==> config.mk <==
export PLATFORM = asap7
export DESIGN_NAME = lane_deskew_unstripe_flat
export DESIGN_NICKNAME = d
export VERILOG_FILES = /design/src/rtl/lane_deskew_unstripe_if.sv /design/src/rtl/lane_deskew_unstripe.sv /design/src/flat_wrapper.sv
export SDC_FILE = /design/constraint.sdc
export NUM_CORES = 1
export LEC_CHECK = 0
export BUFFER_PORTS_ARGS = -buffer_cell BUFx2_ASAP7_75t_R
export CAP_MARGIN = 20
export CORE_MARGIN = 3
export CORE_UTILIZATION = 51
export CORNER = WC
export DETAILED_ROUTE_END_ITERATION = 16
export GPL_TIMING_DRIVEN = 0
export PLACE_DENSITY = 0.86
export SLEW_MARGIN = 20
export SYNTH_ARGS = -nofsm -noshare
export SYNTH_HDL_FRONTEND = slang
export SYNTH_SLANG_ARGS = --single-unit
==> constraint.sdc <==
# times in ps, capacitances in fF
create_clock -name clk_2f -period 430 [get_ports clk_2f]
set_input_delay 0 -clock clk_2f [delete_from_list [all_inputs] [get_ports clk_2f]]
set_output_delay 0 -clock clk_2f [all_outputs]
set_load 1 [all_outputs]
==> src/rtl/lane_deskew_unstripe_if.sv <==
// Bus bundle for the two-lane deskew/unstripe merge block.
//
// Handshake: there is no backpressure on either side. A lane word is
// transferred on every rising clk_2f edge where uvalidN=1, and a merged
// word is delivered on every edge where validOut=1; the consumer must
// accept it. A lane word arriving at a full FIFO that is not being popped
// on the same edge is lost and raises skew_err.
interface lane_deskew_unstripe_if #(
    parameter int WIDTH = 32,
    parameter int DEPTH = 4
);
    logic [WIDTH-1:0]         ulane0;
    logic                     uvalid0;
    logic [WIDTH-1:0]         ulane1;
    logic                     uvalid1;
    logic [WIDTH-1:0]         dataOut;
    logic                     validOut;
    logic                     aligned;
    logic                     skew_err;
    // Debug visibility: FSM state and per-lane FIFO occupancy.
    logic [1:0]               dbg_state;
    logic [$clog2(DEPTH):0]   dbg_count0;
    logic [$clog2(DEPTH):0]   dbg_count1;

    // Upstream lanes / downstream consumer side.
    modport master (
        output ulane0, uvalid0, ulane1, uvalid1,
        input  dataOut, validOut, aligned, skew_err,
        input  dbg_state, dbg_count0, dbg_count1
    );

    // Merge block side.
    modport slave (
        input  ulane0, uvalid0, ulane1, uvalid1,
        output dataOut, validOut, aligned, skew_err,
        output dbg_state, dbg_count0, dbg_count1
    );
endinterface

==> src/rtl/lane_deskew_unstripe.sv <==
// Two-lane receive merge: each lane is buffered in its own DEPTH-entry FIFO
// to absorb inter-lane skew, and an FSM re-interleaves the lanes into one
// stream in strict lane0, lane1, lane0, ... order. Lane 0 always leads a
// pair, so after both FIFOs drain at a lane-0 turn the FSM re-aligns in IDLE.
module lane_deskew_unstripe #(
    parameter int WIDTH = 32,
    parameter int DEPTH = 4
) (
    input  logic                 clk_2f,
    input  logic                 reset,
    lane_deskew_unstripe_if.slave bus
);
    localparam int AW = $clog2(DEPTH);
    localparam int CW = AW + 1;

    typedef enum logic [1:0] {
        S_IDLE   = 2'd0,
        S_RUN_L0 = 2'd1,
        S_RUN_L1 = 2'd2
    } state_t;

    // Lane FIFO storage (contents are not reset)
    logic [WIDTH-1:0] r_mem0 [DEPTH];
    logic [WIDTH-1:0] r_mem1 [DEPTH];

    logic [AW-1:0]    r_wp0;
    logic [AW-1:0]    r_rp0;
    logic [CW-1:0]    r_cnt0;
    logic [AW-1:0]    r_wp1;
    logic [AW-1:0]    r_rp1;
    logic [CW-1:0]    r_cnt1;

    state_t           r_state;
    state_t           w_next_state;
    logic             w_pop0;
    logic             w_pop1;

    logic             w_full0;
    logic             w_full1;
    logic             w_wr0;
    logic             w_wr1;
    logic             w_ovf0;
    logic             w_ovf1;

    logic [WIDTH-1:0] r_data_out;
    logic             r_valid_out;
    logic             r_skew_err;

    // A full FIFO still accepts a word if the same edge frees a slot.
    assign w_full0 = (r_cnt0 == CW'(DEPTH));
    assign w_full1 = (r_cnt1 == CW'(DEPTH));
    assign w_wr0   = bus.uvalid0 && (!w_full0 || w_pop0);
    assign w_wr1   = bus.uvalid1 && (!w_full1 || w_pop1);
    assign w_ovf0  = bus.uvalid0 && w_full0 && !w_pop0;
    assign w_ovf1  = bus.uvalid1 && w_full1 && !w_pop1;

    // Lane 0 storage write
    always_ff @(posedge clk_2f) begin
        if (w_wr0) begin
            r_mem0[r_wp0] <= bus.ulane0;
        end
    end

    // Lane 1 storage write
    always_ff @(posedge clk_2f) begin
        if (w_wr1) begin
            r_mem1[r_wp1] <= bus.ulane1;
        end
    end

    // Lane 0 pointers and occupancy; push and pop together leave count as is
    always_ff @(posedge clk_2f or negedge reset) begin
        if (!reset) begin
            r_wp0  <= '0;
            r_rp0  <= '0;
            r_cnt0 <= '0;
        end else begin
            if (w_wr0) begin
                r_wp0 <= r_wp0 + AW'(1);
            end
            if (w_pop0) begin
                r_rp0 <= r_rp0 + AW'(1);
            end
            case ({w_wr0, w_pop0})
                2'b10:   r_cnt0 <= r_cnt0 + CW'(1);
                2'b01:   r_cnt0 <= r_cnt0 - CW'(1);
                default: r_cnt0 <= r_cnt0;
            endcase
        end
    end

    // Lane 1 pointers and occupancy; push and pop together leave count as is
    always_ff @(posedge clk_2f or negedge reset) begin
        if (!reset) begin
            r_wp1  <= '0;
            r_rp1  <= '0;
            r_cnt1 <= '0;
        end else begin
            if (w_wr1) begin
                r_wp1 <= r_wp1 + AW'(1);
            end
            if (w_pop1) begin
                r_rp1 <= r_rp1 + AW'(1);
            end
            case ({w_wr1, w_pop1})
                2'b10:   r_cnt1 <= r_cnt1 + CW'(1);
                2'b01:   r_cnt1 <= r_cnt1 - CW'(1);
                default: r_cnt1 <= r_cnt1;
            endcase
        end
    end

    // FSM state register
    always_ff @(posedge clk_2f or negedge reset) begin
        if (!reset) begin
            r_state <= S_IDLE;
        end else begin
            r_state <= w_next_state;
        end
    end

    // Next-state and pop decisions, all from pre-edge FIFO counts
    always_comb begin
        w_next_state = r_state;
        w_pop0       = 1'b0;
        w_pop1       = 1'b0;
        case (r_state)
            S_IDLE: begin
                // Only start once a full lane0/lane1 pair can be formed.
                if ((r_cnt0 != '0) && (r_cnt1 != '0)) begin
                    w_pop0       = 1'b1;
                    w_next_state = S_RUN_L1;
                end
            end
            S_RUN_L1: begin
                if (r_cnt1 != '0) begin
                    w_pop1       = 1'b1;
                    w_next_state = S_RUN_L0;
                end
            end
            S_RUN_L0: begin
                if (r_cnt0 != '0) begin
                    w_pop0       = 1'b1;
                    w_next_state = S_RUN_L1;
                end else if (r_cnt1 == '0) begin
                    // Both lanes drained at a pair boundary: re-align.
                    w_next_state = S_IDLE;
                end
            end
            default: begin
                w_next_state = S_IDLE;
            end
        endcase
    end

    // Registered merged output; data holds when nothing is popped
    always_ff @(posedge clk_2f or negedge reset) begin
        if (!reset) begin
            r_data_out  <= '0;
            r_valid_out <= 1'b0;
        end else begin
            if (w_pop0) begin
                r_data_out  <= r_mem0[r_rp0];
                r_valid_out <= 1'b1;
            end else if (w_pop1) begin
                r_data_out  <= r_mem1[r_rp1];
                r_valid_out <= 1'b1;
            end else begin
                r_valid_out <= 1'b0;
            end
        end
    end

    // Sticky overflow flag, cleared only by reset
    always_ff @(posedge clk_2f or negedge reset) begin
        if (!reset) begin
            r_skew_err <= 1'b0;
        end else if (w_ovf0 || w_ovf1) begin
            r_skew_err <= 1'b1;
        end
    end

    assign bus.dataOut    = r_data_out;
    assign bus.validOut   = r_valid_out;
    assign bus.aligned    = (r_state == S_RUN_L0) || (r_state == S_RUN_L1);
    assign bus.skew_err   = r_skew_err;
    assign bus.dbg_state  = r_state;
    assign bus.dbg_count0 = r_cnt0;
    assign bus.dbg_count1 = r_cnt1;

endmodule
==> src/flat_wrapper.sv <==
// flat-port wrapper written by rule: the top's interface ports become plain ports
module lane_deskew_unstripe_flat 
#(
    parameter int WIDTH = 32,
    parameter int DEPTH = 4
)
  (clk_2f, reset, bus_ulane0, bus_uvalid0, bus_ulane1, bus_uvalid1, bus_dataOut, bus_validOut, bus_aligned, bus_skew_err, bus_dbg_state, bus_dbg_count0, bus_dbg_count1);
  lane_deskew_unstripe_if #(.WIDTH(WIDTH), .DEPTH(DEPTH)) bus_i ();
  input  logic clk_2f;
  input  logic reset;
  input wire logic [$bits(bus_i.ulane0)-1:0] bus_ulane0;
  input wire logic [$bits(bus_i.uvalid0)-1:0] bus_uvalid0;
  input wire logic [$bits(bus_i.ulane1)-1:0] bus_ulane1;
  input wire logic [$bits(bus_i.uvalid1)-1:0] bus_uvalid1;
  output wire logic [$bits(bus_i.dataOut)-1:0] bus_dataOut;
  output wire logic [$bits(bus_i.validOut)-1:0] bus_validOut;
  output wire logic [$bits(bus_i.aligned)-1:0] bus_aligned;
  output wire logic [$bits(bus_i.skew_err)-1:0] bus_skew_err;
  output wire logic [$bits(bus_i.dbg_state)-1:0] bus_dbg_state;
  output wire logic [$bits(bus_i.dbg_count0)-1:0] bus_dbg_count0;
  output wire logic [$bits(bus_i.dbg_count1)-1:0] bus_dbg_count1;
  assign bus_i.ulane0 = bus_ulane0;
  assign bus_i.uvalid0 = bus_uvalid0;
  assign bus_i.ulane1 = bus_ulane1;
  assign bus_i.uvalid1 = bus_uvalid1;
  assign bus_dataOut = bus_i.dataOut;
  assign bus_validOut = bus_i.validOut;
  assign bus_aligned = bus_i.aligned;
  assign bus_skew_err = bus_i.skew_err;
  assign bus_dbg_state = bus_i.dbg_state;
  assign bus_dbg_count0 = bus_i.dbg_count0;
  assign bus_dbg_count1 = bus_i.dbg_count1;
  lane_deskew_unstripe #(.WIDTH(WIDTH), .DEPTH(DEPTH)) u_core (.clk_2f(clk_2f), .reset(reset), .bus(bus_i));
endmodule
**Word level (Yosys, flattened, before mapping)**

Memories as Yosys holds them, arrays and structs flattened.
Index checks and enable logic that the tools add are counted.

- Bits in writable memories: 256
- Bits in registers: 50
- Input bits: 68
- Memories kept: 2
- Word-level logic and storage cells: 74
- Output and inout port bits: 43

- Equal/unequal tests: 11
- Mux-type cells: 20
- Add/sub/neg operators: 8
- Reductions and logical operators: 23

Memories:

| name | words | bits a word | read ports | clocked after memory_dff | write ports | line | RTL |
|---|---|---|---|---|---|---|---|
| u_core.r_mem0 | 4 | 32 | 1 | 0 | 1 | lane_deskew_unstripe.sv:23 | `logic [WIDTH-1:0] r_mem0 [DEPTH];` |
| u_core.r_mem1 | 4 | 32 | 1 | 0 | 1 | lane_deskew_unstripe.sv:24 | `logic [WIDTH-1:0] r_mem1 [DEPTH];` |

Operators by type and width:

| kind | count |
|---|---|
| $mux 32 | 2 |
| $pmux 3 s2 | 2 |
| $mux 1 | 10 |
| $add 2x1->2 const B | 4 |
| $mux 2 | 4 |
| $logic_and 1x1->1 | 7 |
| $add 3x1->3 const B | 2 |
| $eq 2x1->1 const B | 3 |
| $eq 2x2->1 const B | 3 |
| $eq 3x3->1 const B | 2 |
| $pmux 2 s3 | 1 |
| $reduce_bool 2->1 | 3 |
| $reduce_bool 3->1 | 2 |
| $sub 3x1->3 const B | 2 |
| $logic_not 1->1 | 4 |
| $logic_or 1x1->1 | 4 |
| $ne 2x1->1 const B | 2 |
| $logic_not 3->1 | 1 |
| $ne 3x1->1 const B | 1 |
| $reduce_and 3->1 | 1 |
| $logic_not 2->1 | 1 |
| $pmux 1 s2 | 1 |

**Depth between registers and ports, before layout**

Gate-level depths: netlist of run 1.

- Depth in word-level cells: 8
- Depth in mapped cells: 8
- Depth with buffers taken out: 4

**Least setup slack after synthesis of run 1**

OpenSTA, ideal clock, no wires.

- Kind: reg-to-reg
- From: reg u_core.r_cnt1[2] (netlist: u_core.bus.dbg_count1[2])
- To: reg u_core.r_data_out[0] (netlist: u_core.bus.dataOut[0])
- Arrival time: 387.1 ps
- Required time: 396.0 ps
- Setup slack: 8.9 ps
- Buffers on the path: 4
- Period minus slack after synthesis: 421.1 ps
- Setup time: 34.0 ps
- Cell stages (with the launch flop): 9
- Cell sequence: DFFASRHQNx1 BUFx4f AND4x1 BUFx6f OR3x1 BUFx3 NAND2x2 BUFx3 OA21x2

- Word-level cells in the longest chain between the ends: 5
- Elaborated cells between the ends (all ways): 8
- Classes of those cells: 5 x mux; 3 x reduce/logical

RTL lines:

| element | line | RTL |
|---|---|---|
| start, declared | lane_deskew_unstripe.sv:31 | `logic [CW-1:0] r_cnt1;` |
| start signal, assigned | lane_deskew_unstripe.sv:106 | `2'b10: r_cnt1 <= r_cnt1 + CW'(1);` |
| start signal, assigned | lane_deskew_unstripe.sv:107 | `2'b01: r_cnt1 <= r_cnt1 - CW'(1);` |
| start signal, assigned | lane_deskew_unstripe.sv:108 | `default: r_cnt1 <= r_cnt1;` |
| $reduce_bool 3->1 * | lane_deskew_unstripe.sv:130, lane_deskew_unstripe.sv:136 |  |
| $logic_and 1x1->1 | lane_deskew_unstripe.sv:130 | `if ((r_cnt0 != '0) && (r_cnt1 != '0)) begin` |
| $mux 1 | lane_deskew_unstripe.sv:130 |  |
| $pmux 1 s2 | lane_deskew_unstripe.sv:127 | `case (r_state)` |
| $mux 32 / $reduce_bool 2->1 (equally long branches) | - |  |
| end signal, assigned | lane_deskew_unstripe.sv:163 | `r_data_out <= r_mem0[r_rp0];` |
| end signal, assigned | lane_deskew_unstripe.sv:166 | `r_data_out <= r_mem1[r_rp1];` |
| end, declared | lane_deskew_unstripe.sv:45 | `logic [WIDTH-1:0] r_data_out;` |

Every way passes the cells marked *; elsewhere a longest branch is shown, timed or not.
A chain may end at the register's enable or synchronous reset.

**Worst setup path in the final report of run 1**

- From: reg u_core.r_cnt1[1] (netlist: u_core.bus.dbg_count1[1])
- To: mem u_core.r_mem1[0][11]

- Word-level cells in the longest chain between the ends: 7
- Elaborated cells between the ends (all ways): 9
- Classes of those cells: 1 x eq/ne; 4 x mux; 4 x reduce/logical

RTL lines:

| element | line | RTL |
|---|---|---|
| $reduce_bool 3->1 | lane_deskew_unstripe.sv:136 | `if (r_cnt1 != '0) begin` |
| $mux 1 | lane_deskew_unstripe.sv:136 |  |
| $mux 1 | lane_deskew_unstripe.sv:127 |  |
| $logic_or 1x1->1 * | lane_deskew_unstripe.sv:53 | `assign w_wr1 = bus.uvalid1 && (!w_full1 \|\| w_pop1);` |
| $logic_and 1x1->1 * | lane_deskew_unstripe.sv:53 |  |
| $mux 1 * | lane_deskew_unstripe.sv:66 | `if (w_wr1) begin` |
| $mux 1 (not written as such) * | lane_deskew_unstripe.sv:67 | `r_mem1[r_wp1] <= bus.ulane1;` |
| end, declared | lane_deskew_unstripe.sv:24 |  |

Marks and branches as above.

==> results of run 1 <==
## layout make-up
type	count	area [um2]	area share (%)
Sequential cell	306	93.6	35.4
Tap cell	148	4.32	1.63
Buffer	157	14.8	5.61
Inverter	244	10.7	4.07
Multi-Input combinational cell	918	95.8	36.3
Tie cell	50	2.19	0.828
Timing Repair Buffer	436	33.4	12.6
Clock buffer	67	9.24	3.50
Clock inverter	2	0.146	0.0552
## logic make-up after synthesis
family / synth area share (%)
other cells: 0.0206
flops: 44.0
simple gates: 13.9
buf+inv: 11.1
compound gates: 30.4
xor+xnor: 0.679
## Yosys cell counts (2+ instances only)
| master | n |
|---|---|
| AND2x2 | 6 |
| AND3x1 | 7 |
| AND4x1 | 131 |
| AO21x1 | 167 |
| AO21x2 | 28 |
| AO221x1 | 3 |
| AOI21x1 | 2 |
| BUFx2 | 130 |
| BUFx3 | 14 |
| BUFx4f | 6 |
| BUFx6f | 10 |
| DFFASRHQNx1 | 50 |
| DFFHQNx1 | 256 |
| INVx1 | 243 |
| NAND2x1 | 137 |
| NAND3x1 | 2 |
| NOR2x1 | 3 |
| OA211x2 | 197 |
| OA21x2 | 99 |
| OA33x2 | 32 |
| OAI21x1 | 69 |
| OR2x2 | 4 |
| OR3x1 | 7 |
| OR4x1 | 8 |
| OR5x1 | 2 |
| XNOR2x2 | 6 |
| XOR2x2 | 3 |
## metal layers
metal | GRT usage, % | up-vias | part of all wire [%]
M7 | 0 | - | 0
M3 | 19.8 | 1712 | 49
M1 | - | 6705 | -
M5 | 2.82 | 12 | 4.3
M6 | 0 | 0 | 0.19
M2 | 21.1 | 9414 | 30
M4 | 2.78 | 247 | 16
## repair_timing
item / CTS / global route
hold buffers: 270 / 15
setup endpoints to repair: 254 / 271
resized for setup: 49 / 62
cloned: 3 / 8
setup buffers: 18 / 10
pin swaps: 8 / 11
endpoints found under the hold margin: 313 / 27
## state kept, by name, summed over array words and instances (netlist names)
register               cells
u_core.bus.dataOut        32
u_core.bus.dbg_count0      3
u_core.bus.dbg_count1      3
u_core.bus.dbg_state       2
u_core.bus.skew_err        1
u_core.bus.validOut        1
u_core.r_mem0            128
u_core.r_mem1            128
u_core.r_rp0               2
u_core.r_rp1               2
u_core.r_wp0               2
u_core.r_wp1               2
## power by group
group	switching [uW]	internal [uW]
Combinational	1070	1150
Sequential	174	1280
Clock	236	306
## critical path, cell delays in order (launching register included)
cell and delay [ps]:
DFFASRHQNx1 87, BUFx3 39, BUFx6f 27, NAND2x1 30, AOI211x1 51, OR4x2 117, BUFx6f 48, AO21x1 35
## how the worst max path moves through the flow
stage | start | end | cells past startpoint
4_1_cts | u_core.bus.dbg_state[0]$_DFFE_PN0P_ | u_core.bus.dataOut[19]$_DFFE_PN0P_ | 8
6_report | u_core.bus.dbg_count1[1]$_DFFE_PN0P_ | u_core.r_mem1[0][11]$_DFFE_PP_ | 7
5_1_grt | u_core.bus.dbg_count1[2]$_DFFE_PN0P_ | u_core.bus.dataOut[19]$_DFFE_PN0P_ | 8
3_5_place_dp | u_core.r_wp0[0]$_DFFE_PN0P_ | u_core.r_mem0[1][4]$_DFFE_PP_ | 6
3_3_place_gp | u_core.r_wp0[0]$_DFFE_PN0P_ | u_core.r_mem0[1][6]$_DFFE_PP_ | 6
2_1_floorplan | u_core.bus.dbg_count1[2]$_DFFE_PN0P_ | u_core.bus.dataOut[0]$_DFFE_PN0P_ | 8
## per-stage QoR
stage | std cells | setup WS, ps | total power (uW)
after detailed placement | 1938 | -39.9 | 3490
final | 2328 | -17.2 | 4220
after floorplan | 1678 | 8.90 | 3130
after CTS | 2296 | -5.90 | 4120
after global placement | 1936 | -42.5 | 3460
after global routing | 2328 | -21.8 | 4330
==> flow_summary.json, run 1 <==
{
  "yosysWarnings": 1,
  "synth-seq-cells": 306,
  "place_hpwl_mm": 4.19,
  "p_leak_uw": 3.01,
  "ant_nets": 0,
  "grt_max_degree": 23,
  "min_period_ps": 447,
  "route.detailed.drc": 0,
  "worstMarginPinSlew_ps": 123,
  "min_from": "bus_ulane0[15]",
  "syn_to_final_growth_pct": 24.2,
  "grt_overflow_total": 0,
  "cp_data_required_time_ps": 564,
  "final_common_cell": "BUFx2",
  "grt.total_usage_pct": 9.59,
  "rrSetupSlack_ps": -17,
  "finalCritPeriodShare_pct": 104,
  "arrival_ps": 581,
  "syn-instance-count": 1629,
  "maxCapViolations": 0,
  "cts_sinks": 306,
  "die-width_um": 26.4,
  "htreeDepth": 2,
  "async_flop_share_pct": 16.3,
  "dieHeight_um": 26.4,
  "cts-buffers-inserted": 38,
  "num_io_pins": 111,
  "hold_viol": 0,
  "finalWirelength_mm": 5.91,
  "placed_area_um2": 228,
  "wl_m2_mm": 1.79,
  "grt_pass1_wl_mm": 8.78,
  "drive_gt1_share_pct": 48.2,
  "final_cell_mix": "532 x BUFx2, 256 x DFFHQNx1, 241 x INVx1",
  "worstHoldPathType": "input pin to flip-flop",
  "seq_area_frac_synth_pct": 44.0,
  "slew_viol_final": 0,
  "wl_per_cell_um": 2.54,
  "final_area_um2": 264,
  "crit-reg2reg-launch": "u_core.bus.dbg_count1[1]$_DFFE_PN0P_",
  "min_path_cells": 6,
  "worstSetupStartpointType": "flip-flop",
  "dr_wl_m4_um": 947,
  "p_per_area_nw_per_um2": 16000,
  "insertion_delay_ps": 143,
  "endpoint_kind": "flip-flop",
  "crit_type": "flip-flop to flip-flop",
  "max_freq_mhz": 2240,
  "yosys.area.top_type": "DFFHQNx1",
  "portBuffers": 110,
  "worst-r2r-cell-count": 7,
  "skew_ps": 10.0,
  "gp_congestion": 0.608,
  "dr_total_vias": 18100,
  "maxSlewHeadroom_pct": 61.5,
  "synthDominantCellAreaShare_pct": 35.1,
  "r2r_end": "u_core.r_mem1[0][11]$_DFFE_PP_",
  "cts_root_buf": "BUFx4",
  "num_rows": 74,
  "final_util_pct": 65.0,
  "route.m3.wl_mm": 2.90,
  "cts_tree": "built",
  "clk_path_buf_depth": 3,
  "synth_cell_type_count": 34,
  "grt_pass1_vias": 16200,
  "firstDrtPassIters": 6,
  "violations": "negative setup slack",
  "viasPerCell": 7.77,
  "dieArea_um2": 698,
  "netlist_area_um2": 213,
  "worst_slack_ps": -17.2,
  "avgSynthCellArea_um2": 0.131,
  "drtIter0Drc": 528,
  "rsz0062_at_grt": "yes",
  "synth_area_leaders": "DFFHQNx1 35%, OA211x2 11%, DFFASRHQNx1 8.9%",
  "crit_fanout": 10,
  "status": "finished, violations left",
  "whs_ps": 5.50,
  "setup_viol": 125,
  "coreArea_um2": 407,
  "nFillCells": 1804,
  "initial_core_util_pct": 52.3,
  "ys.flop_type": "DFFHQNx1",
  "ir_drop_mv": 5.11,
  "diodes": 0,
  "layout.nets": 2219,
  "clk_pin_slew_worst_paths_ps": 23,
  "worstHoldEndpoint": "u_core.r_mem0[0][15]$_DFFE_PP_",
  "setup-tns-final_ps": -946
}
(Power assumes the default switching activity.)
==> inputs of run 2 (changes only) <==
--- a/config.mk
+++ b/config.mk
@@ -5,7 +5,7 @@
 export SDC_FILE = /design/constraint.sdc
 export NUM_CORES = 1
 export LEC_CHECK = 0
-export BUFFER_PORTS_ARGS = -buffer_cell BUFx2_ASAP7_75t_R
+export BUFFER_PORTS_ARGS = -buffer_cell BUFx4_ASAP7_75t_R
 export CAP_MARGIN = 20
 export CORE_MARGIN = 3
 export CORE_UTILIZATION = 51
==> flow_summary.json, run 2 (synthesized netlist as in run 1, its figures left out) <==
{
  "layout.nets": 2175,
  "coreArea_um2": 407,
  "min_period_ps": 442,
  "rsz0062_at_grt": "yes",
  "critPathLaunch": "u_core.bus.dbg_count1[0]$_DFFE_PN0P_",
  "cts_sinks": 306,
  "ant_nets": 0,
  "crit_type": "flip-flop to flip-flop",
  "gp_congestion": 0.611,
  "grt.total_usage_pct": 9.58,
  "r2r_end": "u_core.bus.dataOut[14]$_DFFE_PN0P_",
  "cts_root_buf": "BUFx4",
  "maxCapViolations": 0,
  "max_freq_mhz": 2260,
  "diodes": 0,
  "setup-tns-final_ps": -236,
  "firstDrtPassIters": 6,
  "cts-buffers-inserted": 38,
  "endpoint": "u_core.bus.dataOut[14]$_DFFE_PN0P_",
  "final_util_pct": 64.6,
  "finalWirelength_mm": 5.83,
  "violations": "negative setup slack",
  "syn_to_final_growth_pct": 23.5,
  "clk_path_buf_depth": 3,
  "htreeDepth": 2,
  "grt_overflow_total": 0,
  "worstMarginPinSlew_ps": 227,
  "status": "finished, violations left",
  "p_total_uw": 4210,
  "grt_pass1_wl_mm": 8.73,
  "cts_tree": "built",
  "route.detailed.drc": 0,
  "slew_viol_final": 0,
  "place_hpwl_mm": 4.19,
  "worst_slack_ps": -12.4,
  "viasPerCell": 7.85,
  "grt_max_degree": 31,
  "setup_viol": 33,
  "rrSetupSlack_ps": -12,
  "ir_drop_mv": 6.17,
  "dieHeight_um": 26.4,
  "crit-reg2reg-launch": "u_core.bus.dbg_count1[0]$_DFFE_PN0P_",
  "endpoint_kind": "flip-flop",
  "clk_pin_slew_worst_paths_ps": 23,
  "drive_gt1_share_pct": 47.0,
  "die-width_um": 26.4,
  "insertion_delay_ps": 144,
  "wl_per_cell_um": 2.56,
  "worstHoldPathType": "input pin to flip-flop",
  "worst-r2r-cell-count": 8,
  "initial_core_util_pct": 52.3,
  "p_per_area_nw_per_um2": 16000,
  "worstSetupStartpointType": "flip-flop",
  "maxSlewHeadroom_pct": 29.2,
  "drtIter0Drc": 466,
  "grt_pass1_vias": 15900,
  "p_leak_uw": 3.01,
  "dieArea_um2": 698,
  "hold_viol": 0,
  "final_cell_mix": "380 x BUFx2, 256 x DFFHQNx1, 241 x INVx1",
  "num_io_pins": 111,
  "cp_data_required_time_ps": 535,
  "crit_fanout": 8,
  "portBuffers": 110,
  "num_rows": 74,
  "skew_ps": 13.1,
  "final_common_cell": "BUFx2",
  "dr_total_vias": 17900,
  "finalCritPeriodShare_pct": 103,
  "arrival_ps": 547
}
-- run 2: worst max-delay path, cell delays in order, from the launching register on --
cell and delay (ps):
DFFASRHQNx1 88, BUFx3 38, AND4x1 29, BUFx6f 32, OR3x1 47, BUFx6f 34, NAND2x2 50, BUFx6f 47
OA21x2 33
-- run 2: stage by stage --
step	cells	hold slack [ps]	instance area (um2)	worst slack [ps]
floorplan	1678	-28.2	215	8.90
global placement	1936	51.1	230	-41.2
detailed placement	1936	52.3	230	-39.4
CTS	2259	0.620	260	-8.07
global route	2279	0.362	263	-21.8
finish	2279	6.44	263	-12.4
-- run 2: layer usage --
| layer | routed length (um) | up-vias | track usage, % |
|---|---|---|---|
| M6 | 0 | 0 | 0 |
| M4 | 973 | 214 | 2.91 |
| M7 | 0 | - | 0 |
| M5 | 226 | 2 | 2.39 |
| M3 | 2870 | 1665 | 20.0 |
| M2 | 1750 | 9408 | 21.0 |
| M1 | - | 6612 | - |
-- run 2: worst min path at each step --
stage	from	end	slack [ps]	cells past startpoint
floorplan	reset	u_core.bus.dataOut[0]$_DFFE_PN0P_	-28	0
global placement	reset	u_core.r_wp0[1]$_DFFE_PN0P_	51	1
detailed placement	reset	u_core.r_wp0[1]$_DFFE_PN0P_	52	1
CTS	bus_ulane1[1]	u_core.r_mem1[2][1]$_DFFE_PP_	0.6	6
global route	bus_ulane1[30]	u_core.r_mem1[1][30]$_DFFE_PP_	0.4	6
finish	bus_ulane1[5]	u_core.r_mem1[1][5]$_DFFE_PP_	6	6
-- run 2: area by class of cell --
cell class	instances	area, um2
tie cells	50	2.19
clock buffers	63	8.50
plain buffers	157	14.7
clock inverters	1	0.0729
multi-input cells	918	96.1
fillers	1855	144
repair buffers	392	32.6
inverters	244	10.7
well taps	148	4.32
flip-flops and latches	306	93.6
-- run 2: power breakdown --
part	total, uW	internal [uW]	switching (uW)	leakage, uW
combinational	2250	1180	1070	1.95
clock	510	279	231	0.151
sequential	1450	1280	173	0.905
total	4210	2740	1470	3.01
-- run 2: repair_timing --
item	4_1_cts	5_1_grt
hold buffers	240	4
pin swaps	13	4
setup buffers	17	13
cloned	3	5
endpoints found under the setup margin	275	285
endpoints found under the hold margin	311	9
==> inputs of run 3 (changes only) <==
--- a/config.mk
+++ b/config.mk
@@ -5,6 +5,7 @@
 export SDC_FILE = /design/constraint.sdc
 export NUM_CORES = 1
 export LEC_CHECK = 0
+export ABC_AREA = 1
 export BUFFER_PORTS_ARGS = -buffer_cell BUFx4_ASAP7_75t_R
 export CAP_MARGIN = 20
 export CORE_MARGIN = 3
==> flow_summary.json, run 3 <==
{
  "final_cell_mix": "389 x OAI21x1, 385 x BUFx2, 262 x AO21x1",
  "grt_pass1_wl_mm": 8.04,
  "yosysMostFrequentCell": "OAI21x1",
  "wl_per_cell_um": 2.35,
  "initial_core_util_pct": 52.2,
  "insertion_delay_ps": 140,
  "dp_cells": 1887,
  "netlist_area_um2": 212,
  "maxSlewHeadroom_pct": 38.3,
  "coreArea_um2": 406,
  "grt.total_usage_pct": 8.81,
  "status": "finished, violations left",
  "diodes": 0,
  "p_int_uw": 2510,
  "slowest_delay_ps": 112,
  "yosys.area.top_type": "DFFHQNx1",
  "grt_pass1_vias": 15300,
  "viasPerCell": 7.17,
  "cp_num_buf_inv": 2,
  "gp_congestion": 0.585,
  "setup_viol": 155,
  "ir_drop_mv": 5.10,
  "worstSetupStartpointType": "flip-flop",
  "pwr-share-seq_pct": 36.0,
  "crit_type": "flip-flop to flip-flop",
  "syn-instance-count": 1580,
  "cp_data_required_time_ps": 542,
  "endpoint_kind": "flip-flop",
  "p_clk_share_pct": 12.8,
  "worstMarginPinSlew_ps": 197,
  "synth_common_cells": "389 x OAI21x1, 262 x AO21x1, 256 x DFFHQNx1, 217 x INVx1, 136 x NAND2x1",
  "worstHoldEndpoint": "u_core.bus.dbg_count1[1]$_DFFE_PN0P_",
  "skew_ps": 13.2,
  "cts_tree": "built",
  "hold_viol": 0,
  "num_io_pins": 111,
  "avgSynthCellArea_um2": 0.134,
  "p_leak_uw": 3.06,
  "cp_slowest_cell": "DFFASRHQNx1",
  "cts_sinks": 306,
  "synth_cell_type_count": 27,
  "crit-reg2reg-launch": "u_core.bus.dbg_state[0]$_DFFE_PN0P_",
  "cts_root_buf": "BUFx4",
  "clk_path_buf_depth": 3,
  "die-width_um": 26.4,
  "synth_area_leaders": "DFFHQNx1 35%, OAI21x1 21%, AO21x1 11%",
  "portBuffers": 110,
  "seq_area_frac_synth_pct": 44.2,
  "layout.nets": 2169,
  "critPathTopFamily": "simple AND/OR/NAND/NOR gates",
  "htreeDepth": 2,
  "dieHeight_um": 26.4,
  "instances_no_fill": 2278,
  "drive_gt1_share_pct": 30.9,
  "r2r_end": "u_core.r_mem1[1][9]$_DFFE_PP_",
  "min_from": "bus_uvalid1",
  "nFillCells": 1797,
  "worstHoldPathType": "input pin to flip-flop",
  "yosysWarnings": 1,
  "finalCritPeriodShare_pct": 104,
  "whs_ps": 7.76,
  "min_path_cells": 7,
  "min_period_ps": 447,
  "max_freq_mhz": 2240,
  "setup-tns-final_ps": -943,
  "switchingPower_uw": 1570,
  "worst-r2r-cell-count": 8,
  "grt_overflow_total": 0,
  "synth-seq-cells": 306,
  "rrSetupSlack_ps": -17,
  "syn_to_final_growth_pct": 27.2,
  "finalWirelength_mm": 5.34,
  "crit_chain": "NAND2x2 > AND3x4 > NOR2x2 > NAND2x2 > NOR2x2 > BUFx6f > BUFx12f > OAI21x1",
  "ys.flop_type": "DFFHQNx1",
  "place_hpwl_mm": 3.64,
  "clk_pin_slew_worst_paths_ps": 23,
  "num_rows": 74,
  "placed_area_um2": 233,
  "p_per_area_nw_per_um2": 15100,
  "final_common_cell": "OAI21x1",
  "drtIter0Drc": 208,
  "synthDominantCellAreaShare_pct": 35.2,
  "arrival_ps": 559,
  "worst_slack_ps": -17.3,
  "dieArea_um2": 696,
  "rsz0062_at_grt": "yes",
  "dr_total_vias": 16300,
  "firstDrtPassIters": 6,
  "grt_max_degree": 28,
  "violations": "negative setup slack",
  "ant_nets": 0,
  "crit_fanout": 10,
  "slew_viol_final": 0,
  "swShare_pct": 38.5,
  "p_comb_share_pct": 51.2,
  "final_area_um2": 269,
  "maxCapViolations": 0,
  "route.detailed.drc": 0,
  "cts-buffers-inserted": 38,
  "async_flop_share_pct": 16.3
}
[run 3: changes by cell type after synthesis, moves of 31 or more]
cell      previous run  this run
OAI21x1             69       389
AOI211x1             1        32
OA33x2              32         0
AND4x1             131         1
AOI21x1              2        34
AO21x1             167       262
BUFx2              130        79
OA21x2              99         0
OA211x2            197         1
[run 3: metal layers]
metal / GRT usage, % / vias to the layer above / wire [um]
M1: - / 6218 / -
M2: 18.0 / 8905 / 1680
M3: 20.2 / 1043 / 2880
M4: 1.98 / 176 / 593
M5: 1.91 / 2 / 192
M6: 0 / 0 / 0
M7: 0 / - / 0
[run 3: worst min-delay path, delay by kind of cell]
kind / cells / cell delay [ps]
buffers and inverters: 4 / 103
AO/OA/AOI/OAI: 2 / 37
AND/OR/NAND/NOR: 1 / 26
[run 3: how the worst max path moves through the flow]
stage | start | end | slack, ps | cells after the start
6_report | u_core.bus.dbg_state[0]$_DFFE_PN0P_ | u_core.r_mem1[1][9]$_DFFE_PP_ | -17 | 8
5_1_grt | u_core.bus.dbg_state[1]$_DFFE_PN0P_ | u_core.r_mem0[3][0]$_DFFE_PP_ | -19 | 10
4_1_cts | u_core.bus.dbg_count0[1]$_DFFE_PN0P_ | u_core.r_mem0[2][26]$_DFFE_PP_ | -3 | 10
3_5_place_dp | u_core.bus.dbg_state[0]$_DFFE_PN0P_ | u_core.r_mem1[3][18]$_DFFE_PP_ | -71 | 8
3_3_place_gp | u_core.bus.dbg_count0[0]$_DFFE_PN0P_ | u_core.r_mem0[2][25]$_DFFE_PP_ | -68 | 10
2_1_floorplan | u_core.bus.dbg_count0[0]$_DFFE_PN0P_ | u_core.r_mem0[3][10]$_DFFE_PP_ | -14 | 10
[run 3: cell type report]
| type | instances | area (um2) | area share [%] |
|---|---|---|---|
| Sequential cell | 306 | 93.6 | 34.8 |
| Clock inverter | 1 | 0.0729 | 0.0271 |
| Buffer | 114 | 14.8 | 5.48 |
| Timing Repair Buffer | 434 | 35.9 | 13.3 |
| Clock buffer | 68 | 8.97 | 3.33 |
| Inverter | 221 | 9.75 | 3.62 |
| Tie cell | 50 | 2.19 | 0.812 |
| Tap cell | 148 | 4.32 | 1.60 |
| Multi-Input combinational cell | 936 | 99.8 | 37.0 |
[run 3: per-stage QoR]
| stage | util (%) | power [uW] | worst slack, ps |
|---|---|---|---|
| final | 66.4 | 4080 | -17.3 |
| after global routing | 66.4 | 4210 | -18.6 |
| after CTS | 65.2 | 3980 | -3.29 |
| after detailed placement | 57.4 | 3400 | -70.9 |
| after global placement | 57.4 | 3370 | -67.8 |
| after floorplan | - | 3040 | -14.0 |
[run 3: repair_timing]
action	CTS	global route
endpoints found under the setup margin	290	277
setup buffers	24	19
gates cloned	2	8
pin swaps	7	11
endpoints found under the hold margin	315	0
hold buffers	274	0
[run 3: power by group through the flow]
stage | clock (uW) | sequential, uW | combinational (uW)
2_1_floorplan | 0 | 1460 | 1580
3_3_place_gp | 0 | 1480 | 1880
3_5_place_dp | 0 | 1490 | 1910
4_1_cts | 521 | 1460 | 2000
5_1_grt | 544 | 1480 | 2180
6_report | 522 | 1470 | 2090
[run 3: cells by family (layout without fill, tap and decap cells)]
kind of cell	Yosys count	in the layout	synth area share [%]
buffers and inverters	340	838	9.25
other	1	50	0.0207
AOI/OAI and AO/OA	718	718	36.8
and+or+nand+nor	203	206	8.80
xor gates and xnor gates	12	12	0.909
DFF	306	306	44.2
